`src/rtl/operand_loader_pkg.sv`:
```
// ---------------------------------------------------------------------------
// operand_loader_pkg
//   Shared types and widths for the operand loader.
//   - state_t   : loader FSM states, A_LO..B_HI encoded 0..3 so the low two
//                 bits double as the "next nibble" index; DONE sits above.
//   - NIBBLE_W  : width of one switch nibble.
//   - OPERAND_W : width of each assembled operand.
//   - CNT_W     : width of the debounce stability counter.
//   - nxt_of()  : maps a state to the nibble index the next press loads.
// ---------------------------------------------------------------------------
package operand_loader_pkg;

  localparam int NIBBLE_W  = 4;
  localparam int OPERAND_W = 8;
  localparam int CNT_W     = 16;

  typedef enum logic [2:0] {
    A_LO = 3'd0,
    A_HI = 3'd1,
    B_LO = 3'd2,
    B_HI = 3'd3,
    DONE = 3'd4
  } state_t;

  // DONE has no nibble of its own; it reports the last slot (B hi).
  function automatic logic [1:0] nxt_of(input state_t s);
    logic [2:0] enc;
    enc = s;
    if (s == DONE) return 2'd3;
    return enc[1:0];
  endfunction

endpackage

```
`src/rtl/operand_loader_btn_debounce.sv`:
```
// ---------------------------------------------------------------------------
// btn_debounce
//   Stability-counter debouncer with rising-edge pulse.
//   The counter runs while raw disagrees with the accepted level and clears
//   whenever they agree; once raw has disagreed for DEBOUNCE_CYCLES
//   consecutive rising edges the level flips.
//
//   Parameters
//     DEBOUNCE_CYCLES : consecutive stable cycles to accept a change (2..65535)
//   Ports
//     clk   in   system clock
//     rst_n in   async active-low reset
//     raw   in   button level (already synchronised if required)
//     level out  debounced level
//     rise  out  one-cycle pulse in the cycle after level goes 0->1
// ---------------------------------------------------------------------------
module btn_debounce
  import operand_loader_pkg::*;
#(
  parameter int DEBOUNCE_CYCLES = 16
) (
  input  logic clk,
  input  logic rst_n,
  input  logic raw,
  output logic level,
  output logic rise
);

  localparam logic [CNT_W-1:0] TC = CNT_W'(DEBOUNCE_CYCLES - 1);

  logic [CNT_W-1:0] cnt;

  always_ff @(posedge clk or negedge rst_n) begin
    if (!rst_n) begin
      cnt   <= '0;
      level <= 1'b0;
      rise  <= 1'b0;
    end else begin
      rise <= 1'b0;
      if (raw != level) begin
        if (cnt == TC) begin
          cnt   <= '0;
          level <= ~level;
          // Only a 0->1 acceptance is a press; releases stay silent.
          rise  <= ~level;
        end else begin
          cnt <= cnt + 1'b1;
        end
      end else begin
        cnt <= '0;
      end
    end
  end

endmodule

```
`src/rtl/operand_loader.sv`:
```
// ---------------------------------------------------------------------------
// operand_loader
//   Builds two 8-bit operands from four button presses, one 4-bit switch
//   nibble per press (A lo, A hi, B lo, B hi), then holds them as valid
//   until the consumer acknowledges.
//
//   Build option
//     OPERAND_LOADER_BTN_SYNC_EN : when defined, btn goes through a two-flop
//                                  synchroniser (reset 0) ahead of the
//                                  debouncer, adding two cycles of press
//                                  latency. Undefined: btn feeds the
//                                  debouncer directly.
//
//   Parameters
//     DEBOUNCE_CYCLES : consecutive stable cycles to accept a btn change
//   Ports
//     clk   in   system clock
//     rst_n in   async active-low reset
//     btn   in   raw, bouncy push-button level
//     sw    in   [3:0] nibble to load
//     ack   in   consumer accepts the operand pair (only honoured in DONE)
//     a     out  [7:0] operand A
//     b     out  [7:0] operand B
//     valid out  both operands complete and unacknowledged
//     nxt   out  [1:0] nibble the next press loads (0=A lo .. 3=B hi)
//     press out  one-cycle pulse per accepted press
//
//   state | meaning
//   ------+-------------------------------------------
//   A_LO  | waiting for press to load a[3:0]
//   A_HI  | waiting for press to load a[7:4]
//   B_LO  | waiting for press to load b[3:0]
//   B_HI  | waiting for press to load b[7:4]
//   DONE  | pair complete, valid high, presses ignored
// ---------------------------------------------------------------------------
module operand_loader
  import operand_loader_pkg::*;
#(
  parameter int DEBOUNCE_CYCLES = 16
) (
  input  logic                 clk,
  input  logic                 rst_n,
  input  logic                 btn,
  input  logic [NIBBLE_W-1:0]  sw,
  input  logic                 ack,
  output logic [OPERAND_W-1:0] a,
  output logic [OPERAND_W-1:0] b,
  output logic                 valid,
  output logic [1:0]           nxt,
  output logic                 press
);

  logic   btn_db_in;
  logic   level_unused;
  state_t state;

`ifdef OPERAND_LOADER_BTN_SYNC_EN
  logic [1:0] btn_sync;

  always_ff @(posedge clk or negedge rst_n) begin
    if (!rst_n) begin
      btn_sync <= 2'b00;
    end else begin
      btn_sync <= {btn_sync[0], btn};
    end
  end

  assign btn_db_in = btn_sync[1];
`else
  assign btn_db_in = btn;
`endif

  // The debounced level itself is not needed here; only its rising edge is.
  btn_debounce #(
    .DEBOUNCE_CYCLES (DEBOUNCE_CYCLES)
  ) u_btn_debounce (
    .clk   (clk),
    .rst_n (rst_n),
    .raw   (btn_db_in),
    .level (level_unused),
    .rise  (press)
  );

  // valid and nxt are registered alongside state so they change on the same
  // edge as the state they describe.
  always_ff @(posedge clk or negedge rst_n) begin
    if (!rst_n) begin
      state <= A_LO;
      a     <= '0;
      b     <= '0;
      valid <= 1'b0;
      nxt   <= nxt_of(A_LO);
    end else begin
      case (state)
        A_LO: begin
          if (press) begin
            a[NIBBLE_W-1:0] <= sw;
            state           <= A_HI;
            nxt             <= nxt_of(A_HI);
          end
        end
        A_HI: begin
          if (press) begin
            a[OPERAND_W-1:NIBBLE_W] <= sw;
            state                   <= B_LO;
            nxt                     <= nxt_of(B_LO);
          end
        end
        B_LO: begin
          if (press) begin
            b[NIBBLE_W-1:0] <= sw;
            state           <= B_HI;
            nxt             <= nxt_of(B_HI);
          end
        end
        B_HI: begin
          if (press) begin
            b[OPERAND_W-1:NIBBLE_W] <= sw;
            state                   <= DONE;
            valid                   <= 1'b1;
            nxt                     <= nxt_of(DONE);
          end
        end
        DONE: begin
          // ack takes priority; a press arriving here is simply dropped.
          if (ack) begin
            state <= A_LO;
            valid <= 1'b0;
            nxt   <= nxt_of(A_LO);
          end
        end
        default: begin
          state <= A_LO;
          valid <= 1'b0;
          nxt   <= nxt_of(A_LO);
        end
      endcase
    end
  end

endmodule

```
`config.mk`:
```
export PLATFORM = asap7
export DESIGN_NAME = operand_loader
export DESIGN_NICKNAME = d
export VERILOG_FILES = /design/src/rtl/operand_loader_pkg.sv /design/src/rtl/operand_loader_btn_debounce.sv /design/src/rtl/operand_loader.sv
export SDC_FILE = /design/constraint.sdc
export NUM_CORES = 1
export LEC_CHECK = 0
export BUFFER_PORTS_ARGS = -buffer_cell BUFx2_ASAP7_75t_R
export CORE_ASPECT_RATIO = 0.7
export CORE_MARGIN = 0.5
export CORE_UTILIZATION = 29
export CORNER = WC
export CTS_CLUSTER_SIZE = 40
export DETAILED_ROUTE_END_ITERATION = 10
export MAX_ROUTING_LAYER = M5
export PLACE_DENSITY = 0.59
export SLEW_MARGIN = 20
export SYNTH_ARGS = -nofsm -noshare
export SYNTH_HDL_FRONTEND = slang
export SYNTH_SLANG_ARGS = --single-unit
```
`constraint.sdc`:
```
# times in ps, capacitances in fF
create_clock -name clk -period 1050 [get_ports clk]
set_input_delay 210 -clock clk [delete_from_list [all_inputs] [get_ports clk]]
set_output_delay 210 -clock clk [all_outputs]
set_load 1 [all_outputs]
```
# Word level (Yosys, flattened, before mapping)

Cells that the tools add are included.

Register bits after elaboration: 40
Bits of input ports: 8
Output and inout bits: 20
Logic and storage cells: 54

Add/sub/neg operators: 1
Eq/ne operators: 12
Mux-type cells: 18
Bitwise operators: 2
Reduce and logical (&&, ||, !) cells: 11

Operators by type and width:

| cell                                                   | count |
|---|---|
| 2-to-1 mux 16 bit                                      | 2 |
| adder 16 x 1 -> 16 bit (second input constant)         | 1 |
| equality test 16 x 4 -> 1 bit (second input constant)  | 1 |
| 2-to-1 mux 3 bit                                       | 5 |
| case mux 3 bit (5 select lines)                        | 1 |
| inequality test 2 x 1 -> 1 bit (second input constant) | 5 |
| AND reduction 2 bit                                    | 5 |
| 2-to-1 mux 2 bit                                       | 4 |
| case mux 2 bit (4 select lines)                        | 1 |
| equality test 3 x 2 -> 1 bit (second input constant)   | 2 |
| AND reduction 5 bit                                    | 1 |
| 2-to-1 mux 1 bit                                       | 4 |
| AND reduction 4 bit                                    | 1 |
| equality test 3 x 1 -> 1 bit (second input constant)   | 1 |
| equality test 3 bit (second input constant)            | 1 |
| logical NOT 3 bit                                      | 1 |
| case mux 1 bit (3 select lines)                        | 1 |
| AND reduction 3 bit                                    | 1 |
| OR reduction 3 bit                                     | 1 |
| inequality test 2 bit (second input constant)          | 1 |
| NOT 1 bit                                              | 2 |
| OR reduction 2 bit                                     | 1 |
| inequality test 1 bit                                  | 1 |

# Logic depth before layout (Yosys ltp)

Depth in word-level cells: 4
Depth in mapped cells: 6
Gate-level depth less buffers: 4

# By module

Synthesis repeated with hierarchy kept, for this count alone.

Cells, all modules: 189
Area total of the unflattened synthesis: 28.621 µm²

Modules (own cells, without submodules):

| module         | instances | cells an instance | area each (µm²) | sequential area each (µm²) |
|---|---|---|---|---|
| operand_loader | 1         | 108               | 15.644          | 8.340 |
| btn_debounce   | 1         | 81                | 12.976          | 6.823 |

# Worst setup path before layout

Ideal clock, no wire load.

Path kind: register to register
From: reg u_btn_debounce.cnt[0]
To: reg u_btn_debounce.cnt[9]
Arrival: 396.3 ps
Data required time: 1016.6 ps
Setup slack: 620.3 ps
Cell stages (with the launch flop): 6
Buffers on the path: 1
Clock period less this slack: 429.7 ps
Cell sequence: DFFASRHQNx1 > OR5x1 > BUFx3 > OR5x1 > XOR2x2 > AND2x4

Cells in the longest elaborated chain, start to end: 3
Elaborated cells on any way between the ends: 4
Those cells by class: 1 x add/sub; 1 x eq/ne; 2 x mux

Ends and longest elaborated chain:

| item                                                                    | line                                                                 | source |
|---|---|---|
| from (decl)                                                             | operand_loader_btn_debounce.sv:31                                    | `logic [CNT_W-1:0] cnt;` |
| from (signal assigned)                                                  | operand_loader_btn_debounce.sv:47                                    | `cnt <= cnt + 1'b1;` |
| adder 16 x 1 -> 16 bit or equality test 16 x 4 -> 1 bit (tied branches) | operand_loader_btn_debounce.sv:47, operand_loader_btn_debounce.sv:41 |  |
| 2-to-1 mux 16 bit *                                                     | operand_loader_btn_debounce.sv:41                                    | `if (cnt == TC) begin` |
| 2-to-1 mux 16 bit *                                                     | operand_loader_btn_debounce.sv:40                                    | `if (raw != level) begin` |

Every way passes the cells marked *; elsewhere a longest branch is shown, timed or not.
A chain may end at the register's enable or synchronous reset.

# Worst setup path in the final report

From: reg u_btn_debounce.rise
To: out press

RTL lines:

| item                   | line                              | source |
|---|---|---|
| from (decl)            | operand_loader_btn_debounce.sv:26 | `output logic rise` |
| from (signal assigned) | operand_loader_btn_debounce.sv:45 | `rise <= ~level;` |
| to (decl)              | operand_loader.sv:50              | `output logic press` |

No word-level cell between the ends.

==> impl_metrics.py <==
metrics = {
    "global_routing": {
        "grt_max_degree": 35,
        "grt_overflow": 0,
        "grt_use_total": 0.0673,
        "grt_pass1_wl_um": 760,
        "grt_pass1_vias": 1592,
    },
    "final_layout": {
        "antenna-diode-count": 0,
        "final_area_um2": 33.7,
        "drive_gt1_frac": 0.229,
        "final_cell_mix": "DFFASRHQNx1 (40), TIEHIx1 (40), INVx1 (28), BUFx2 (28), AO21x1 (18)",
        "syn_to_final_growth_pct": 22.0,
        "nets": 260,
        "final_cells": 313,
    },
    "setup_path": {
        "required_ps": 840,
        "crit_arrival_ps": 299,
        "start_kind": "flop",
        "crit_type": "reg -> out",
        "cp_max_fo": 7,
        "crit_path_end_kind": "output pin",
    },
    "sta": {
        "setup_viol": 0,
        "slew_headroom": 0.622,
        "hold_ws_ps": 93.9,
        "post-route-min-period_ps": 509,
        "fmax_mhz": 1970,
        "timing.setup.tns_ps": 0,
        "rsz0062_at_grt": "false",
        "tightest_slew_ps": 121,
        "fin_crit_sh": 0.485,
        "slew_viol_final": 0,
        "worst_slack_ps": 541,
        "fin_skew_ps": 5.81,
        "final-hold-violation-count": 0,
    },
    "yosys": {
        "syn_area_um2": 27.6,
        "avgSynthCellArea_um2": 0.149,
        "synthCells": 185,
        "ys_seq_area_frac": 0.549,
        "netlist_top_cells_area": "DFFASRHQNx1 (55%), AO21x1 (5.7%), INVx1 (4.4%), NOR2x1 (4.4%), AND3x1 (4.1%)",
        "synth_cell_types": 26,
        "synth_top_area_share": 0.549,
        "synth-seq-cells": 40,
        "yosysTopAreaCell": "DFFASRHQNx1",
        "ys_warn_count": 1,
    },
    "power": {
        "power_per_cell_area_nw_per_um2": 1370,
        "p_seq_frac": 0.436,
        "p_comb_frac": 0.081,
        "internal_power_uw": 31.0,
        "ir_drop_mv": 0.507,
        "p_sw_frac": 0.321,
        "power.leakage_uw": 0.360,
        "p_switching_uw": 14.8,
        "pwr-share-clk": 0.483,
    },
    "min_path": {
        "hold_class": "reg -> reg",
    },
    "clocking": {
        "insertion_delay_ps": 82,
        "cts_hold_repair.buffers": 0,
        "cts_buffer_depth": 2,
        "path_clk_slew_ps": 35,
        "cts_buffers": 5,
        "cts_tree": "done",
        "cts_resized": 0,
        "cts_root_buf": "BUFx4",
        "h-tree-depth": 2,
        "cts_setup_buffers": 0,
        "clock-sinks": 40,
    },
    "place": {
        "dp_hpwl_um": 329,
        "place_ws_ps": 597,
        "place_area_um2": 32.5,
        "globalplace.congestion": 0.514,
        "port_buffers": 27,
        "dp.cells": 303,
    },
    "floorplan": {
        "die_area_um2": 116,
        "core_area_um2": 94.0,
        "die_h_um": 9.17,
        "ios": 28,
        "die_x_um": 12.7,
        "start_util": 0.294,
        "fp-row-count": 30,
    },
    "status": {
        "status": "completed",
    },
    "routing": {
        "drt-pass1-iter-count": 2,
        "wire_per_inst_um": 1.48,
        "first_iter_violations": 48,
        "routed_wl_um": 462,
        "viasPerCell": 5.72,
        "vias": 1790,
        "ant_nets": 0,
        "drc": 0,
    },
    "run": {
        "drv_cap": 0,
    },
}
[logic make-up after synthesis]
family / Yosys count / share of synthesized area
AOI/OAI and AO/OA: 34 / 0.121
xor gates and xnor gates: 4 / 0.0232
other: 1 / 0.00158
DFF: 40 / 0.549
buffers and inverters: 37 / 0.0686
and+or+nand+nor: 69 / 0.237
[through the flow]
stage               power (uW)  utilization
finish                    46.2        0.359
global placement          24.1        0.345
global route              48.2        0.359
detailed placement        24.1        0.345
floorplan                 22.7            -
CTS                       46.2        0.354
[layer usage]
layer  track usage  vias up  wire length, um  part of all wire
M4          0.0243       14               40             0.087
M3          0.0807       77              188              0.41
M7               -        -                0                 0
M5          0.0174        0               11             0.024
M6               -        0                0                 0
M1               -      704                -                 -
M2           0.136      995              222              0.48
[power groups by stage]
stage	logic, uW	registers [uW]	clock network (uW)
after floorplan	2.00	20.7	0
after global placement	3.35	20.7	0
after detailed placement	3.36	20.8	0
after CTS	3.38	20.1	22.8
after global routing	4.05	20.1	24.0
final	3.76	20.1	22.3
[final cells by class]
| class | instances | area [um2] |
|---|---|---|
| fill | 463 | 60.3 |
| sequential | 40 | 15.2 |
| multi-input combinational | 107 | 10.5 |
| timing repair buffer | 30 | 2.45 |
| tap | 60 | 1.75 |
| tie | 40 | 1.75 |
| inverter | 28 | 1.22 |
| clock buffer | 6 | 0.685 |
| clock inverter | 2 | 0.175 |
[worst max-delay path, stage by stage (launching register included)]
cell and delay, ps:
DFFASRHQNx1 132, INVx1 46, BUFx2 40
[state kept, by name (all words and copies together), names as in the netlist]
| register | count |
|---|---|
| nxt | 2 |
| u_btn_debounce.rise | 1 |
| valid | 1 |
| u_btn_debounce.level | 1 |
| u_btn_debounce.cnt | 16 |
| a | 8 |
| b | 8 |
| state | 3 |
[final timing paths]
kind                                                   from                               end  slack (ps)  cells past startpoint
min in group asynchronous                             rst_n                  b[3]$_DFFE_PN0P_         117                      1
hold reg to reg            u_btn_debounce.level$_DFFE_PN0P_  u_btn_debounce.level$_DFFE_PN0P_          94                      1
max in group asynchronous                             rst_n  u_btn_debounce.level$_DFFE_PN0P_         755                      4
hold / removal             u_btn_debounce.level$_DFFE_PN0P_  u_btn_debounce.level$_DFFE_PN0P_          94                      1
setup reg to reg            u_btn_debounce.cnt[0]$_DFF_PN0_   u_btn_debounce.cnt[9]$_DFF_PN0_         601                      4
setup / recovery              u_btn_debounce.rise$_DFF_PN0_                             press         541                      2
[synth_stat cells]
| library cell | instances |
|---|---|
| OR5x1 | 2 |
| OA211x2 | 1 |
| AND3x1 | 13 |
| NAND3x1 | 1 |
| AND4x1 | 6 |
| BUFx3 | 1 |
| OR2x2 | 3 |
| BUFx2 | 8 |
| AOI21x1 | 3 |
| OR4x1 | 5 |
| NOR3x1 | 1 |
| XOR2x2 | 3 |
| AO22x1 | 1 |
| AND2x2 | 4 |
| XNOR2x2 | 1 |
| AND2x4 | 1 |
| NAND2x1 | 10 |
| TIEHIx1 | 1 |
| AO21x1 | 18 |
| OR3x1 | 6 |
| OA21x2 | 7 |
| OAI21x1 | 4 |
| DFFASRHQNx1 | 40 |
| INVx1 | 28 |
| NOR2x1 | 14 |
| AND5x1 | 3 |
Power figures use the tool's default switching activity.
